--- src/rtl/render_pkg.sv ---
// rtl/render_pkg.sv - shared FSM state type and screen/colour constants for particle_renderer
package render_pkg;

    typedef enum logic [2:0] {
        IDLE,
        CLEAR,
        FETCH,
        WAIT,
        DRAW,
        DONE
    } render_state_t;

    localparam int SCREEN_W = 64;
    localparam int SCREEN_H = 64;
    localparam int COLOR_W  = 3;
    localparam logic [COLOR_W-1:0] COLOR_OFF = 3'b000;

endpackage

--- src/rtl/particle_renderer.sv ---
// rtl/particle_renderer.sv - 64x64 frame clear plus per-particle pixel plotter feeding the HUB75 write port
// Optional 2x2 blob drawing with edge clipping when RENDER_BLOB_EN is defined.
module particle_renderer
    import render_pkg::*;
#(
    parameter int                 N_PARTICLES = 16,
    parameter logic [COLOR_W-1:0] CLEAR_COLOR = 3'b000,
    localparam int                AW          = (N_PARTICLES > 1) ? $clog2(N_PARTICLES) : 1
) (
    input  logic               clk_in,
    input  logic               reset,
    input  logic               frame_start,
    output logic               busy,
    output logic               done,
    output logic               p_rd_en,
    output logic [AW-1:0]      p_addr,
    input  logic [5:0]         p_x,
    input  logic [5:0]         p_y,
    input  logic [COLOR_W-1:0] p_color,
    output logic               write_en,
    output logic [5:0]         write_x,
    output logic [5:0]         write_y,
    output logic [COLOR_W-1:0] write_color
);

    localparam logic [11:0]   CNT_LAST = 12'(SCREEN_W * SCREEN_H - 1);
    localparam logic [AW-1:0] IDX_LAST = AW'(N_PARTICLES - 1);
`ifdef RENDER_BLOB_EN
    localparam logic [1:0]    SUB_LAST = 2'd3;
`else
    localparam logic [1:0]    SUB_LAST = 2'd0;
`endif

    render_state_t      r_state, w_state_n;
    logic [11:0]        r_cnt, w_cnt_n;
    logic [AW-1:0]      r_idx, w_idx_n;
    logic [1:0]         r_sub, w_sub_n;
    logic [5:0]         r_px, r_py;
    logic [COLOR_W-1:0] r_pc;

    logic               r_busy, r_done, r_p_rd_en, r_write_en;
    logic [AW-1:0]      r_p_addr;
    logic [5:0]         r_write_x, r_write_y;
    logic [COLOR_W-1:0] r_write_color;

    logic               w_busy, w_done, w_p_rd_en, w_write_en;
    logic [AW-1:0]      w_p_addr;
    logic [5:0]         w_write_x, w_write_y;
    logic [COLOR_W-1:0] w_write_color;
    logic [5:0]         w_base_x, w_base_y;
    logic [COLOR_W-1:0] w_base_c;
    logic [6:0]         w_sum_x, w_sum_y;

    always_ff @(posedge clk_in) begin
        if (reset) begin
            r_state       <= IDLE;
            r_cnt         <= '0;
            r_idx         <= '0;
            r_sub         <= '0;
            r_px          <= '0;
            r_py          <= '0;
            r_pc          <= '0;
            r_busy        <= 1'b0;
            r_done        <= 1'b0;
            r_p_rd_en     <= 1'b0;
            r_p_addr      <= '0;
            r_write_en    <= 1'b0;
            r_write_x     <= '0;
            r_write_y     <= '0;
            r_write_color <= '0;
        end else begin
            r_state       <= w_state_n;
            r_cnt         <= w_cnt_n;
            r_idx         <= w_idx_n;
            r_sub         <= w_sub_n;
            if (r_state == WAIT) begin
                r_px <= p_x;
                r_py <= p_y;
                r_pc <= p_color;
            end
            r_busy        <= w_busy;
            r_done        <= w_done;
            r_p_rd_en     <= w_p_rd_en;
            r_p_addr      <= w_p_addr;
            r_write_en    <= w_write_en;
            r_write_x     <= w_write_x;
            r_write_y     <= w_write_y;
            r_write_color <= w_write_color;
        end
    end

    always_comb begin
        w_state_n = r_state;
        w_cnt_n   = r_cnt;
        w_idx_n   = r_idx;
        w_sub_n   = r_sub;
        case (r_state)
            IDLE: begin
                if (frame_start) begin
                    w_state_n = CLEAR;
                    w_cnt_n   = '0;
                    w_idx_n   = '0;
                end
            end
            CLEAR: begin
                if (r_cnt == CNT_LAST) w_state_n = FETCH;
                else                   w_cnt_n   = r_cnt + 12'd1;
            end
            FETCH: w_state_n = WAIT;
            WAIT: begin
                w_state_n = DRAW;
                w_sub_n   = '0;
            end
            DRAW: begin
                if (r_sub != SUB_LAST) begin
                    w_sub_n = r_sub + 2'd1;
                end else if (r_idx == IDX_LAST) begin
                    w_state_n = DONE;
                end else begin
                    w_idx_n   = r_idx + AW'(1);
                    w_state_n = FETCH;
                end
            end
            DONE:    w_state_n = IDLE;
            default: w_state_n = IDLE;
        endcase
    end

    // Outputs are decoded from the next state so they register in step with it;
    // the first DRAW cycle takes the particle straight from the RAM data bus.
    always_comb begin
        w_base_x      = (r_state == WAIT) ? p_x     : r_px;
        w_base_y      = (r_state == WAIT) ? p_y     : r_py;
        w_base_c      = (r_state == WAIT) ? p_color : r_pc;
        w_sum_x       = {1'b0, w_base_x} + {6'd0, w_sub_n[0]};
        w_sum_y       = {1'b0, w_base_y} + {6'd0, w_sub_n[1]};
        w_busy        = (w_state_n != IDLE);
        w_done        = 1'b0;
        w_p_rd_en     = 1'b0;
        w_p_addr      = '0;
        w_write_en    = 1'b0;
        w_write_x     = '0;
        w_write_y     = '0;
        w_write_color = '0;
        case (w_state_n)
            CLEAR: begin
                w_write_en    = 1'b1;
                w_write_x     = w_cnt_n[5:0];
                w_write_y     = w_cnt_n[11:6];
                w_write_color = CLEAR_COLOR;
            end
            FETCH: begin
                w_p_rd_en = 1'b1;
                w_p_addr  = w_idx_n;
            end
            DRAW: begin
                w_write_en    = (w_base_c != COLOR_OFF) &&
                                (w_sum_x < 7'(SCREEN_W)) && (w_sum_y < 7'(SCREEN_H));
                w_write_x     = w_sum_x[5:0];
                w_write_y     = w_sum_y[5:0];
                w_write_color = w_base_c;
            end
            DONE:    w_done = 1'b1;
            default: ;
        endcase
    end

    assign busy        = r_busy;
    assign done        = r_done;
    assign p_rd_en     = r_p_rd_en;
    assign p_addr      = r_p_addr;
    assign write_en    = r_write_en;
    assign write_x     = r_write_x;
    assign write_y     = r_write_y;
    assign write_color = r_write_color;

endmodule

--- config.mk ---
export PLATFORM = asap7
export DESIGN_NAME = particle_renderer
export DESIGN_NICKNAME = d
export VERILOG_FILES = /design/src/rtl/render_pkg.sv /design/src/rtl/particle_renderer.sv
export SDC_FILE = /design/constraint.sdc
export NUM_CORES = 1
export LEC_CHECK = 0
export ABC_AREA = 0
export BUFFER_PORTS_ARGS = -buffer_cell BUFx2_ASAP7_75t_R
export CAP_MARGIN = 20
export CORE_MARGIN = 1
export CORE_UTILIZATION = 45
export CORNER = TC
export DETAILED_ROUTE_END_ITERATION = 10
export GPL_ROUTABILITY_DRIVEN = 0
export PLACE_DENSITY = 0.66
export SLEW_MARGIN = 20
export SYNTH_ARGS = -nofsm -noshare
export SYNTH_HDL_FRONTEND = slang
export SYNTH_SLANG_ARGS = --single-unit
--- constraint.sdc ---
# times in ps, capacitances in fF
create_clock -name clk_in -period 768 [get_ports clk_in]
set_input_delay 76.8 -clock clk_in [delete_from_list [all_inputs] [get_ports clk_in]]
set_output_delay 76.8 -clock clk_in [all_outputs]
set_load 5 [all_outputs]
# Yosys cells after proc, flatten, opt, wreduce, memory -nomap -nowiden
# Index checks and enable logic that the tools add are counted.
totals:
  regBits: 59
  latchBits: 0
  mem_bits_rw: 0
  romBits: 0
  inputBits: 18
  mem_count: 0
op_classes:
  n_addsub: 5
  n_mul: 0
  n_div: 0
  n_lt_le_gt_ge: 2
  eq_ne: 10
  n_shift: 0
  muxes: 22
  bitwise_logic: 2
  n_reduce_logical: 8
op_table:
  columns: ["cell", "count"]
  rows:
  - ["$mux 12", 2]
  - ["$pmux 12 s2", 1]
  - ["$pmux 6 s2", 2]
  - ["$mux 3", 5]
  - ["$pmux 3 s5", 1]
  - ["$add 6x1->7", 2]
  - ["$lt 7x7->1 const B", 2]
  - ["$add 12x1->12 const B", 1]
  - ["$eq 12x12->1 const B", 1]
  - ["$mux 4", 3]
  - ["$mux 6", 2]
  - ["$eq 3x2->1 const B", 3]
  - ["$eq 3x3->1 const B", 3]
  - ["$pmux 4 s2", 1]
  - ["$eq 3x1->1 const B", 2]
  - ["$reduce_bool 3->1", 2]
  - ["$add 4x1->4 const B", 1]
  - ["$eq 4x4->1 const B", 1]
  - ["$pmux 2 s2", 1]
  - ["$reduce_or 2->1", 2]
  - ["$logic_not 3->1", 1]
  - ["$add 2x1->2 const B", 1]
  - ["$logic_and 1x1->1", 2]
  - ["$mux 1", 2]
  - ["other kinds (4)", 5]

# Logic depth before layout (Yosys ltp)
# Gate-level depths: netlist (run 1).
logic_depth:
  depth_word: 8
  ltp_mapped: 10
  ltp_nobuf: 6

# Least setup slack after synthesis (run 1)
# No wires, ideal clock.
synth_path:
  path_kind: "register to register"
  from: "register r_cnt[9]"
  to: "register r_write_y[1] (netlist: write_y[1])"
  setup_time_ps: 17.9
  arrival_time_ps: 303.2
  t_required_ps: 750.1
  setup_slack_ps: 446.9
  path_stages_with_launch: 9
  n_path_buf: 2
  period_less_slack_ps: 321.1
  path_cell_list: "DFFHQNx1 -> OR4x1 -> BUFx2 -> OR3x1 -> NAND2x2 -> AND3x1 -> BUFx6f -> OA211x2 -> OA21x2"
synth_between:
  elab_chain_len: 5
synth_rtl:
  columns: ["item", "line_no", "text"]
  rows:
  - ["from (decl)", "particle_renderer.sv:35", "logic [11:0] r_cnt, w_cnt_n;"]
  - ["from (signal assigned)", "particle_renderer.sv:73", "r_cnt <= w_cnt_n;"]
  - ["$eq 12x12->1 *", "particle_renderer.sv:106", "if (r_cnt == CNT_LAST) w_state_n = FETCH;"]
  - ["$mux 3", "particle_renderer.sv:106", null]
  - ["$pmux 3 s5", "particle_renderer.sv:97", "case (r_state)"]
  - ["$eq 3x3->1 / $eq 3x1->1 (equally long branches)", "particle_renderer.sv:145", "case (w_state_n)"]
  - ["$pmux 6 s2 *", "particle_renderer.sv:145", null]
  - ["to (signal assigned)", "particle_renderer.sv:87", "r_write_y <= w_write_y;"]
  - ["to (decl)", "particle_renderer.sv:43", "logic [5:0] r_write_x, r_write_y;"]
# Mark *: on every way between the ends. The rest lies on a longest branch, timed or not.
# A chain may end at the register's enable or synchronous reset.

# Worst setup path in the final report (run 1)
layout_path:
  from: "register r_state[2]"
  to: "register r_write_en (netlist: write_en)"
layout_between:
  elab_chain_len: 7
layout_rtl:
  columns: ["item", "line_no", "text"]
  rows:
  - ["from (decl)", "particle_renderer.sv:34", "render_state_t r_state, w_state_n;"]
  - ["from (signal assigned)", "particle_renderer.sv:72", "r_state <= w_state_n;"]
  - ["$eq 3x3->1 / $eq 3x2->1 (equally long branches)", "particle_renderer.sv:97, particle_renderer.sv:132, particle_renderer.sv:133", null]
  - ["$pmux 2 s2 / $mux 6 (equally long branches)", null, null]
  - ["$add 6x1->7", "particle_renderer.sv:135", "w_sum_x = {1'b0, w_base_x} + {6'd0, w_sub_n[0]};"]
  - ["$lt 7x7->1", "particle_renderer.sv:158", "(w_sum_x < 7'(SCREEN_W)) && (w_sum_y < 7'(SCREEN_H));"]
  - ["$logic_and 1x1->1", "particle_renderer.sv:157", "w_write_en = (w_base_c != COLOR_OFF) &&"]
  - ["$logic_and 1x1->1", "particle_renderer.sv:158", null]
  - ["$pmux 1 s2 *", "particle_renderer.sv:145", null]
  - ["to (signal assigned)", "particle_renderer.sv:85", "r_write_en <= w_write_en;"]
  - ["to (decl)", "particle_renderer.sv:41", "logic r_busy, r_done, r_p_rd_en, r_write_en;"]
# Marks and branches as above.

==> parameters.txt, run 1 <==
Parameter                              Value

Run status
  Outcome ... completed

Finish
  Proportion of layout cells with a drive suffix above 1 ... 32.2%
  Fin cells ... 472
  Post-synthesis to final-layout area growth ... 9.59%
  Post-layout util ... 50.5%
  Storage cell area ... 17.2 µm²
  Footprint of the multi-input gates ... 24.8 µm²
  Final-stage net count ... 411
  Post-route cell area ... 51.0 µm²
  Number of antenna cells inserted ... 0
  Final-layout fill cell count ... 554

CTS
  Post-CTS Hold Fix Bufs ... 0
  CTS max path bufs ... 2
  Post-cts gate resize count ... 0
  Master cell of the clock root buffer ... BUFx2_ASAP7_75t_R
  Clock Latency Late Sink ... 63 ps
  Number of clock buffers inserted by TritonCTS ... 9
  Number of sinks driven by the clock tree ... 59
  Number of buffers inserted by post-CTS setup repair ... 0
  Level count of the clock H-tree ... 3
  Clock edge transition at the registers on the reported setup and hold paths ... 33 ps
  TritonCTS clock tree ... done

Route
  First-pass iteration count of the detailed router ... 6
  Number of design rule violations left after detail routing ... 0
  Post-route M2 wirelength ... 371 µm
  Vias post-DR ... 3,253
  Number of nets with antenna violations after routing ... 0
  Routed wire length ... 894 µm
  Count of routing violations after the opening detailed-route iteration ... 94
  Routed length on M3 ... 423 µm
  Post-detailed-route via-to-cell ratio ... 6.89
  M4 routed wirelength ... 76 µm
  WL per Instance ... 1.89 µm

Global route
  Aggregate global routing overflow ... 0
  Global-route usage over all layers ... 7.51%
  Wire length of the first global-routing pass ... 1440 µm
  Pin count of the biggest net entering global routing ... 32
  Vias in the first global route ... 2,974

Yosys
  Count of warnings emitted by yosys ... 1
  Most instantiated flip-flop cell in the synthesis netlist ... DFFHQNx1_ASAP7_75t_R
  Total standard cell area after synthesis ... 46.5 µm²
  Number of library cell types mapped by synthesis ... 36
  Net count after synthesis ... 388
  Flip-flop and latch count after synthesis ... 59
  Avg Synthesized Cell Area ... 0.126 µm²
  Gate count of the mapped netlist ... 370
  Ys async rst share ... 0%
  Sequential cell area fraction in the yosys report ... 37.0%

STA
  Worst setup slack after layout ... 312 ps
  Final setup violating endpoints ... 0
  Part of the cycle the worst path needs ... 59.3%
  Worst slew slack as a fraction of its limit ... 34.9%
  Setup repair after global routing missed its margin ... false
  Achievable frequency ... 2.19 GHz
  Final critical delay including setup and external delays ... 456 ps
  Final hold vios ... 0
  Final worst hold slack ... 42.4 ps
  Slew Limit Fails ... 0
  Sum of negative setup slack ... 0 ps
  Clock tree skew after final layout ... 5.82 ps
  Slew at the pin closest to its max-slew limit ... 208 ps

Critical path
  Worst R2R Path Depth ... 6
  Maximum fanout count along the critical path ... 25
  Arr. time, crit path ... 506 ps
  Kind of critical path ... reg2reg
  Kind of end point of the critical path ... flip-flop
  Slack of the worst reg-to-reg path ... 312 ps
  Required time at the worst-slack endpoint ... 818 ps
  CP Launch Type ... flip-flop

Floorplanning
  Initial standard-cell utilization of the core ... 46.1%
  Die W ... 12.2 µm
  Overall die area ... 148 µm²
  Row count ... 37
  Height of the chip ... 12.2 µm
  Top-Level Pins ... 41
  Placeable core area ... 101 µm²

Pwr
  Combinational group share of total power ... 6.4%
  Power density normalized to cell area ... 3430 mW/mm²
  Worst vdd rail ir drop ... 1.09 mV
  Design Power ... 0.175 mW
  Leak ... 46.3 nW
  Switching power as a share of total power ... 24.5%
  Switching Power ... 0.0429 mW
  Total internal power ... 0.132 mW
  Clk pwr share ... 40.9%
  Relative contribution of sequential cells to total power ... 52.7%

Min path
  Class of the tightest hold or removal check ... in2reg
  Hold Path Depth ... 2

Place
  Cell area after placement ... 49.2 µm²
  Worst slack after detailed placement ... 319 ps
  Cells after DPL ... 456
  Port bufs ... 40
  Final HPWL from detailed placement ... 652 µm

Job
  Number of maximum-capacitance constraint violations ... 0
## synth_stat cells, types with 3 or more instances
library cell	instances	share of area (%)
OAI22x1_ASAP7_75t_R	3	0.94
NOR2x1_ASAP7_75t_R	33	6.2
AND4x1_ASAP7_75t_R	7	1.5
NAND2x1_ASAP7_75t_R	18	3.4
BUFx3_ASAP7_75t_R	7	1.3
BUFx6f_ASAP7_75t_R	3	0.94
INVx1_ASAP7_75t_R	48	4.5
AND3x1_ASAP7_75t_R	11	2.1
OA21x2_ASAP7_75t_R	14	3.1
OR3x1_ASAP7_75t_R	19	3.6
AOI21x1_ASAP7_75t_R	4	1.0
OR2x2_ASAP7_75t_R	8	1.5
AO32x1_ASAP7_75t_R	10	2.5
BUFx2_ASAP7_75t_R	18	2.8
AO22x1_ASAP7_75t_R	4	1.1
AO21x1_ASAP7_75t_R	15	2.8
AO221x1_ASAP7_75t_R	3	0.94
OR5x1_ASAP7_75t_R	3	0.75
OAI21x1_ASAP7_75t_R	8	2.0
OR4x1_ASAP7_75t_R	15	3.3
OA211x2_ASAP7_75t_R	7	1.8
AO31x2_ASAP7_75t_R	6	3.0
AND2x2_ASAP7_75t_R	26	4.9
XOR2x2_ASAP7_75t_R	5	1.7
NAND3x1_ASAP7_75t_R	4	1.4
DFFHQNx1_ASAP7_75t_R	59	37
## critical path: stages (launching register included)
cell,delay [ps]
DFFHQNx1_ASAP7_75t_R,130
NAND2x1_ASAP7_75t_R,66
NOR2x1_ASAP7_75t_R,57
NAND2x2_ASAP7_75t_R,51
AND3x1_ASAP7_75t_R,64
AND2x2_ASAP7_75t_R,39
AO32x1_ASAP7_75t_R,26
## cell usage in the layout (no fill, tap or decap), drive strengths merged, types with 5 or more instances in the layout
master	instances
AND4	7
OR2	8
OA211	7
AO31	6
AO21	15
AND3	11
DFFHQN	59
OR4	15
OA21	14
NAND2	19
OR3	19
BUF	54
INV	51
NOR2	33
XOR2	5
AO32	10
OAI21	8
AND2	26
## final cells by class
class	count	share of cell area, %
multi-input cells	234	48.6
flip-flops and latches	59	33.8
repair buffers	40	5.72
inverters	49	4.23
well taps	74	4.23
clock buffers	14	3.15
clock inverters	2	0.286
## final timing paths
path              start       end
max reg2reg  r_state[2]  write_en
min reg2reg     r_px[5]   r_px[5]
min          p_color[2]   r_pc[2]
max          r_state[2]  write_en
## sequential cells by signal, summed over array words and instances (netlist names), 2 cells and up
register     flops
r_px             6
r_sub            2
r_cnt           12
write_color      3
r_idx            4
r_state          3
r_py             6
write_y          6
write_x          6
p_addr           4
r_pc             3
## cell families after synthesis
| logic type | Yosys count | synth area share, % |
|---|---|---|
| flip-flops | 59 | 37.0 |
| AND/OR/NAND/NOR | 148 | 29.7 |
| buffers and inverters | 77 | 9.72 |
| XOR/XNOR | 7 | 2.41 |
| AO/OA/AOI/OAI | 79 | 21.1 |
## routing by layer
metal | up-vias | GRT usage (%) | part of all wire (%)
M1 | 1307 | - | -
M2 | 1735 | 17.9 | 41
M3 | 180 | 14.3 | 47
M4 | 31 | 2.26 | 8.5
M5 | 0 | 2.31 | 2.5
M6 | 0 | 0 | 0
M7 | - | 0 | 0
## power by group through the flow
stage                     combinational, mW  sequential [mW]  clock, mW
after floorplan                     0.00986           0.0953          0
after global placement               0.0112           0.0962          0
after detailed placement             0.0112           0.0963          0
after CTS                            0.0112           0.0922     0.0723
after global routing                 0.0118           0.0922     0.0751
final                                0.0113           0.0922     0.0716
Power figures use the tool's default switching activity.
==> run 2: changes to the inputs <==
--- a/config.mk
+++ b/config.mk
@@ -5,7 +5,7 @@
 export SDC_FILE = /design/constraint.sdc
 export NUM_CORES = 1
 export LEC_CHECK = 0
-export ABC_AREA = 0
+export ABC_AREA = 1
 export BUFFER_PORTS_ARGS = -buffer_cell BUFx2_ASAP7_75t_R
 export CAP_MARGIN = 20
 export CORE_MARGIN = 1
@@ -13,7 +13,7 @@
 export CORNER = TC
 export DETAILED_ROUTE_END_ITERATION = 10
 export GPL_ROUTABILITY_DRIVEN = 0
-export PLACE_DENSITY = 0.66
+export PLACE_DENSITY = 0.68
 export SLEW_MARGIN = 20
 export SYNTH_ARGS = -nofsm -noshare
 export SYNTH_HDL_FRONTEND = slang
==> constraint.sdc (replaced) <==
# times in ps, capacitances in fF
create_clock -name clk_in -period 375 [get_ports clk_in]
set_input_delay 37.5 -clock clk_in [delete_from_list [all_inputs] [get_ports clk_in]]
set_output_delay 37.5 -clock clk_in [all_outputs]
set_load 5 [all_outputs]
==> run 2 against run 1 <==
  * Cell count increased by 20%
  * Clock skew decreased by 1.4 ps
  * Worst hold slack got worse by 38 ps
  * Clock-buffer cell count decreased by 2
  * Clock power increased by 96%
  * Total power increased by 110%
  * Critical path depth increased by 4
  * Final area increased by 15%
  * Fmax increased by 30%
  * Area after synthesis increased by 14%
  * Sequential power increased by 100%
  * Sequential cell count unchanged
==> parameters.txt, run 2 <==
Parameter                              Value

Yosys
  Share of the synthesized area in the top cell type ... 32.6%
  Number of library cell types mapped by synthesis ... 33
  Sequential cell area fraction in the yosys report ... 32.6%
  Gate count of the mapped netlist ... 439
  Most common cell in the synthesized netlist ... INVx1_ASAP7_75t_R
  Avg Synthesized Cell Area ... 0.120 µm²
  Net count after synthesis ... 457
  Ys async rst share ... 0%
  List of most frequent post-synthesis cells ... INVx1_ASAP7_75t_R, DFFHQNx1_ASAP7_75t_R, NOR2x1_ASAP7_75t_R, NAND2x1_ASAP7_75t_R, OAI21x1_ASAP7_75t_R
  Total standard cell area after synthesis ... 52.8 µm²
  Flip-flop and latch count after synthesis ... 59
  Leading post-synthesis cells by cell area ... DFFHQNx1_ASAP7_75t_R, OAI21x1_ASAP7_75t_R, NOR2x1_ASAP7_75t_R
  Most instantiated flip-flop cell in the synthesis netlist ... DFFHQNx1_ASAP7_75t_R
  Count of warnings emitted by yosys ... 1
  Leading area contributor after synthesis ... DFFHQNx1_ASAP7_75t_R

Global route
  Vias in the first global route ... 3,305
  Wire length of the first global-routing pass ... 1520 µm
  Global-route usage over all layers ... 7.36%
  Aggregate global routing overflow ... 0
  Pin count of the biggest net entering global routing ... 21

CTS
  Number of buffers inserted by post-CTS setup repair ... 0
  Clock edge transition at the registers on the reported setup and hold paths ... 22 ps
  TritonCTS clock tree ... done
  Number of sinks driven by the clock tree ... 59
  Level count of the clock H-tree ... 3
  CTS max path bufs ... 2
  Number of clock buffers inserted by TritonCTS ... 9
  Clock Latency Late Sink ... 63 ps
  Master cell of the clock root buffer ... BUFx4_ASAP7_75t_R

Job
  Number of maximum-capacitance constraint violations ... 0

Place
  Worst slack after detailed placement ... 26.0 ps
  Cell area after placement ... 57.0 µm²
  Port bufs ... 40
  Cells after DPL ... 549
  Final HPWL from detailed placement ... 749 µm

Finish
  Final-layout fill cell count ... 625
  Proportion of layout cells with a drive suffix above 1 ... 25.2%
  Leading cell types in the layout, fill and taps excluded ... INVx1_ASAP7_75t_R, DFFHQNx1_ASAP7_75t_R, NOR2x1_ASAP7_75t_R
  Register bank with the most flops ... r_cnt
  Fin cells ... 566
  Number of antenna cells inserted ... 0
  Post-synthesis to final-layout area growth ... 11.3%
  Post-route cell area ... 58.8 µm²
  Flip-flop count of the largest register after layout ... 12
  Final-stage net count ... 502
  Commonest non-fill, non-tap cell in the layout ... INVx1_ASAP7_75t_R

Route
  Routed wire length ... 929 µm
  Post-detailed-route via-to-cell ratio ... 6.21
  First-pass iteration count of the detailed router ... 3
  Highest metal layer used by the detailed router ... M5
  Routed length on M3 ... 449 µm
  Number of design rule violations left after detail routing ... 0
  Vias post-DR ... 3,515
  WL per Instance ... 1.64 µm
  Count of routing violations after the opening detailed-route iteration ... 58
  Post-route M2 wirelength ... 373 µm
  M4 routed wirelength ... 75 µm
  Number of nets with antenna violations after routing ... 0

Floorplanning
  Height of the chip ... 12.8 µm
  Overall die area ... 165 µm²
  Placeable core area ... 114 µm²
  Initial standard-cell utilization of the core ... 46.4%
  Row count ... 39
  Die W ... 12.8 µm
  Top-Level Pins ... 41

Critical path
  Kind of end point of the critical path ... flip-flop
  Required time at the worst-slack endpoint ... 423 ps
  Maximum fanout count along the critical path ... 7
  Cell family with the largest share of critical-path delay ... simple AND/OR/NAND/NOR gates
  Arr. time, crit path ... 398 ps
  Series of cell instances along the critical path ... BUFx3 > NAND2x1 > NOR2x1 > AND3x1 > OAI21x1 > NOR2x1 > INVx1 > OAI21x1 > NAND2x1 > AOI21x1
  Delay of the slowest cell on the worst path ... 87 ps
  CP bufs+invs ... 2
  CP Launch Type ... flip-flop
  Kind of critical path ... reg2reg
  Highest-delay cell along the critical path ... DFFHQNx1_ASAP7_75t_R

Pwr
  Leak ... 53.6 nW
  Power density normalized to cell area ... 6140 mW/mm²
  Worst vdd rail ir drop ... 2.40 mV

STA
  Final hold vios ... 0
  Sum of negative setup slack ... 0 ps
  Clock tree skew after final layout ... 4.43 ps
  Final setup violating endpoints ... 0
  Worst setup slack after layout ... 24.2 ps
  Setup repair after global routing missed its margin ... false
  Final worst hold slack ... 4.04 ps
  Achievable frequency ... 2.85 GHz
  Worst slew slack as a fraction of its limit ... 66.2%
  Slew at the pin closest to its max-slew limit ... 108 ps
  Part of the cycle the worst path needs ... 93.5%
  Slew Limit Fails ... 0
  Final critical delay including setup and external delays ... 351 ps

Min path
  Class of the tightest hold or removal check ... in2reg

Run status
  Outcome ... completed
==> run 2: tightest hold or removal path, cell delays in order <==
cell and delay (ps):
BUFx2_ASAP7_75t_R 17, OAI21x1_ASAP7_75t_R 18, NOR2x1_ASAP7_75t_R 10
==> run 2: per-stage QoR <==
step	power, mW	utilization, %
after floorplan	0.221	-
after global placement	0.228	50.1
after detailed placement	0.228	50.1
after CTS	0.363	51.7
after global routing	0.372	51.7
final	0.361	51.7
==> run 2: cell families after synthesis <==
family	after synthesis	share of synthesized area, %
AOI/OAI and AO/OA	111	23.3
xor gates and xnor gates	9	2.73
DFF	59	32.6
buffers and inverters	95	10.1
and+or+nand+nor	165	31.3
==> run 2: final cells by class <==
cell class	count	area (µm²)	share of cell area [%]
timing repair buffer	51	3.91	6.65
clock buffer	12	1.36	2.31
multi-input combinational	285	30.3	51.5
tap	78	2.27	3.87
inverter	78	3.50	5.95
sequential	59	17.2	29.3
clock inverter	3	0.248	0.422
==> run 2: final timing paths <==
| kind | startpoint | end | slack [ps] | cells after the start |
|---|---|---|---|---|
| worst max-delay path | r_state[0] | write_x[4] | 24 | 10 |
| worst min-delay path | p_y[0] | r_py[0] | 4 | 3 |
| worst max register to register | r_state[0] | write_x[4] | 24 | 10 |
| worst min register to register | r_py[4] | r_py[4] | 69 | 3 |
==> run 2: where the power goes <==
group,internal (mW),switching [mW],total (mW)
logic,0.0105,0.0219,0.0324
registers,0.187,0.00154,0.188
clock network,0.0675,0.0725,0.140
==> run 2: timing repair <==
action | in CTS | in global routing
hold buffers | 2 | 0
hold endpoints to repair | 2 | 0
gates resized for setup | 0 | 0
==> run 2: metal layers <==
metal / vias to the layer above / global-route usage, %
M3: 125 / 14.2
M5: 0 / 2.83
M2: 1888 / 16.3
M7: - / 0
M4: 33 / 2.87
M1: 1469 / -
M6: 0 / 0
==> run 3: changes to the inputs <==
--- a/config.mk
+++ b/config.mk
@@ -5,7 +5,6 @@
 export SDC_FILE = /design/constraint.sdc
 export NUM_CORES = 1
 export LEC_CHECK = 0
-export ABC_AREA = 1
 export BUFFER_PORTS_ARGS = -buffer_cell BUFx2_ASAP7_75t_R
 export CAP_MARGIN = 20
 export CORE_MARGIN = 1
@@ -14,6 +13,7 @@
 export DETAILED_ROUTE_END_ITERATION = 10
 export GPL_ROUTABILITY_DRIVEN = 0
 export PLACE_DENSITY = 0.68
+export SKIP_CTS_REPAIR_TIMING = 1
 export SLEW_MARGIN = 20
 export SYNTH_ARGS = -nofsm -noshare
 export SYNTH_HDL_FRONTEND = slang
==> run 3 against run 2 <==
  * Fmax increased by 0.77%
  * First-iteration DRC count increased by 17%
  * Clock skew increased by 1.2 ps
  * Via count decreased by 6.9%
  * Routed wire length decreased by 6.8%
  * Non-clock buffer count increased by 4
  * Cell count decreased by 14%
  * Critical endpoint is now write_en
  * Highest routed layer unchanged
==> parameters.txt, run 3 (synthesis results as in run 1) <==
Parameter                              Value

Run status
  Outcome ... completed

Place
  Port bufs ... 40
  Cells after DPL ... 469
  Final HPWL from detailed placement ... 669 µm

Pwr
  Combinational group share of total power ... 7.9%
  Switching power as a share of total power ... 25.7%
  Worst vdd rail ir drop ... 2.31 mV
  Clk pwr share ... 37.2%
  Total internal power ... 0.254 mW
  Relative contribution of sequential cells to total power ... 54.9%
  Design Power ... 0.342 mW
  Power density normalized to cell area ... 6570 mW/mm²
  Leak ... 48.0 nW
  Switching Power ... 0.0877 mW

CTS
  Clock Latency Late Sink ... 63 ps
  Clock edge transition at the registers on the reported setup and hold paths ... 33 ps
  Number of sinks driven by the clock tree ... 59
  CTS max path bufs ... 2
  Master cell of the clock root buffer ... BUFx2_ASAP7_75t_R
  TritonCTS clock tree ... done
  Level count of the clock H-tree ... 3
  Number of clock buffers inserted by TritonCTS ... 9

Route
  Number of design rule violations left after detail routing ... 0
  Highest metal layer used by the detailed router ... M5
  Post-detailed-route via-to-cell ratio ... 6.72
  First-pass iteration count of the detailed router ... 4
  WL per Instance ... 1.78 µm
  Post-route M2 wirelength ... 378 µm
  Routed length on M3 ... 393 µm
  M4 routed wirelength ... 74 µm
  Vias post-DR ... 3,273
  Number of nets with antenna violations after routing ... 0
  Routed wire length ... 866 µm
  Count of routing violations after the opening detailed-route iteration ... 68

Critical path
  Cell family with the largest share of critical-path delay ... simple AND/OR/NAND/NOR gates
  Series of cell instances along the critical path ... OR5x1 > OR3x1 > NAND2x2 > AND3x1 > AND2x2 > AO32x1
  Launching element of the worst setup path ... r_cnt[1]
  Reg-to-reg startpoint ... r_cnt[1]
  Maximum fanout count along the critical path ... 11
  CP bufs+invs ... 0
  Highest-delay cell along the critical path ... OR5x1_ASAP7_75t_R
  Slack of the worst reg-to-reg path ... 27 ps
  Number of stages on the worst setup path ... 6
  CP Launch Type ... flip-flop
  Delay of the slowest cell on the worst path ... 75 ps
  Required time at the worst-slack endpoint ... 424 ps
  Kind of end point of the critical path ... flip-flop
  Arr. time, crit path ... 397 ps
  Worst R2R Path Depth ... 6
  Capturing point of the worst reg2reg path ... write_en
  Kind of critical path ... reg2reg
  Critical path capture point ... write_en

Global route
  Global-route usage over all layers ... 7.37%
  Vias in the first global route ... 2,906
  Pin count of the biggest net entering global routing ... 25
  Aggregate global routing overflow ... 0
  Wire length of the first global-routing pass ... 1400 µm

Finish
  Storage cell area ... 17.2 µm²
  Register bank with the most flops ... r_cnt
  Leading cell types in the layout, fill and taps excluded ... DFFHQNx1_ASAP7_75t_R, BUFx2_ASAP7_75t_R, INVx1_ASAP7_75t_R
  Proportion of layout cells with a drive suffix above 1 ... 34.6%
  Number of antenna cells inserted ... 0
  Final-layout fill cell count ... 538
  Footprint of the multi-input gates ... 24.8 µm²
  Commonest non-fill, non-tap cell in the layout ... DFFHQNx1_ASAP7_75t_R
  Post-synthesis to final-layout area growth ... 11.8%
  Flip-flop count of the largest register after layout ... 12
  Fin cells ... 487
  Final-stage net count ... 426

Floorplanning
  Die W ... 12.2 µm
  Placeable core area ... 101 µm²
  Height of the chip ... 12.2 µm
  Row count ... 37
  Initial standard-cell utilization of the core ... 46.1%
  Top-Level Pins ... 41
  Overall die area ... 148 µm²

STA
  Slew at the pin closest to its max-slew limit ... 134 ps
  Achievable frequency ... 2.87 GHz
  Worst slew slack as a fraction of its limit ... 58.1%
  Part of the cycle the worst path needs ... 92.8%
  Final setup violating endpoints ... 0
  Sum of negative setup slack ... 0 ps
  Final critical delay including setup and external delays ... 348 ps
  Slew Limit Fails ... 0
  Final worst hold slack ... 5.52 ps
  Final hold vios ... 0
  Clock tree skew after final layout ... 5.65 ps
  Setup repair after global routing missed its margin ... false

Job
  Number of maximum-capacitance constraint violations ... 0

Min path
  Hold path startpoint ... p_color[0]
  Class of the tightest hold or removal check ... in2reg
run 3: how the worst min path moves through the flow:
| stage | end | cells past startpoint |
|---|---|---|
| after CTS | r_pc[1] | 2 |
| after detailed placement | r_px[5] | 2 |
| after global routing | r_pc[0] | 2 |
| after global placement | r_px[5] | 2 |
| final | r_pc[0] | 2 |
| after floorplan | r_px[5] | 3 |
run 3: layout make-up:
cell class / count / share of cell area (%)
multi-input cells: 234 / 47.7
inverters: 49 / 4.15
clock buffers: 13 / 2.41
repair buffers: 55 / 8.08
flip-flops and latches: 59 / 33.1
clock inverters: 3 / 0.421
well taps: 74 / 4.15
run 3: power by group through the flow:
stage,sequential [mW],clock [mW],combinational (mW)
final,0.187,0.127,0.0272
after global placement,0.196,0,0.0268
after floorplan,0.195,0,0.0202
after CTS,0.187,0.128,0.0269
after global routing,0.187,0.135,0.0284
after detailed placement,0.196,0,0.0268
run 3: routing by layer:
layer,vias to the layer above,track usage (%)
M3,152,13.8
M4,23,2.28
M6,0,0
M7,-,0
M5,0,2.28
M2,1761,17.7
M1,1337,-
run 3: worst register-to-register path: cells and delay by family (launching register included):
family	cells	stage delay, ps
simple gates	5	236
compound gates	1	26
flops	1	72
run 3: through the flow:
step	setup WS [ps]	utilization, %	area, µm²
floorplan	53.9	-	46.5
global placement	41.7	49.9	50.4
detailed placement	32.4	49.9	50.4
CTS	28.4	51.4	51.8
global route	19.2	51.5	52.0
finish	26.9	51.5	52.0
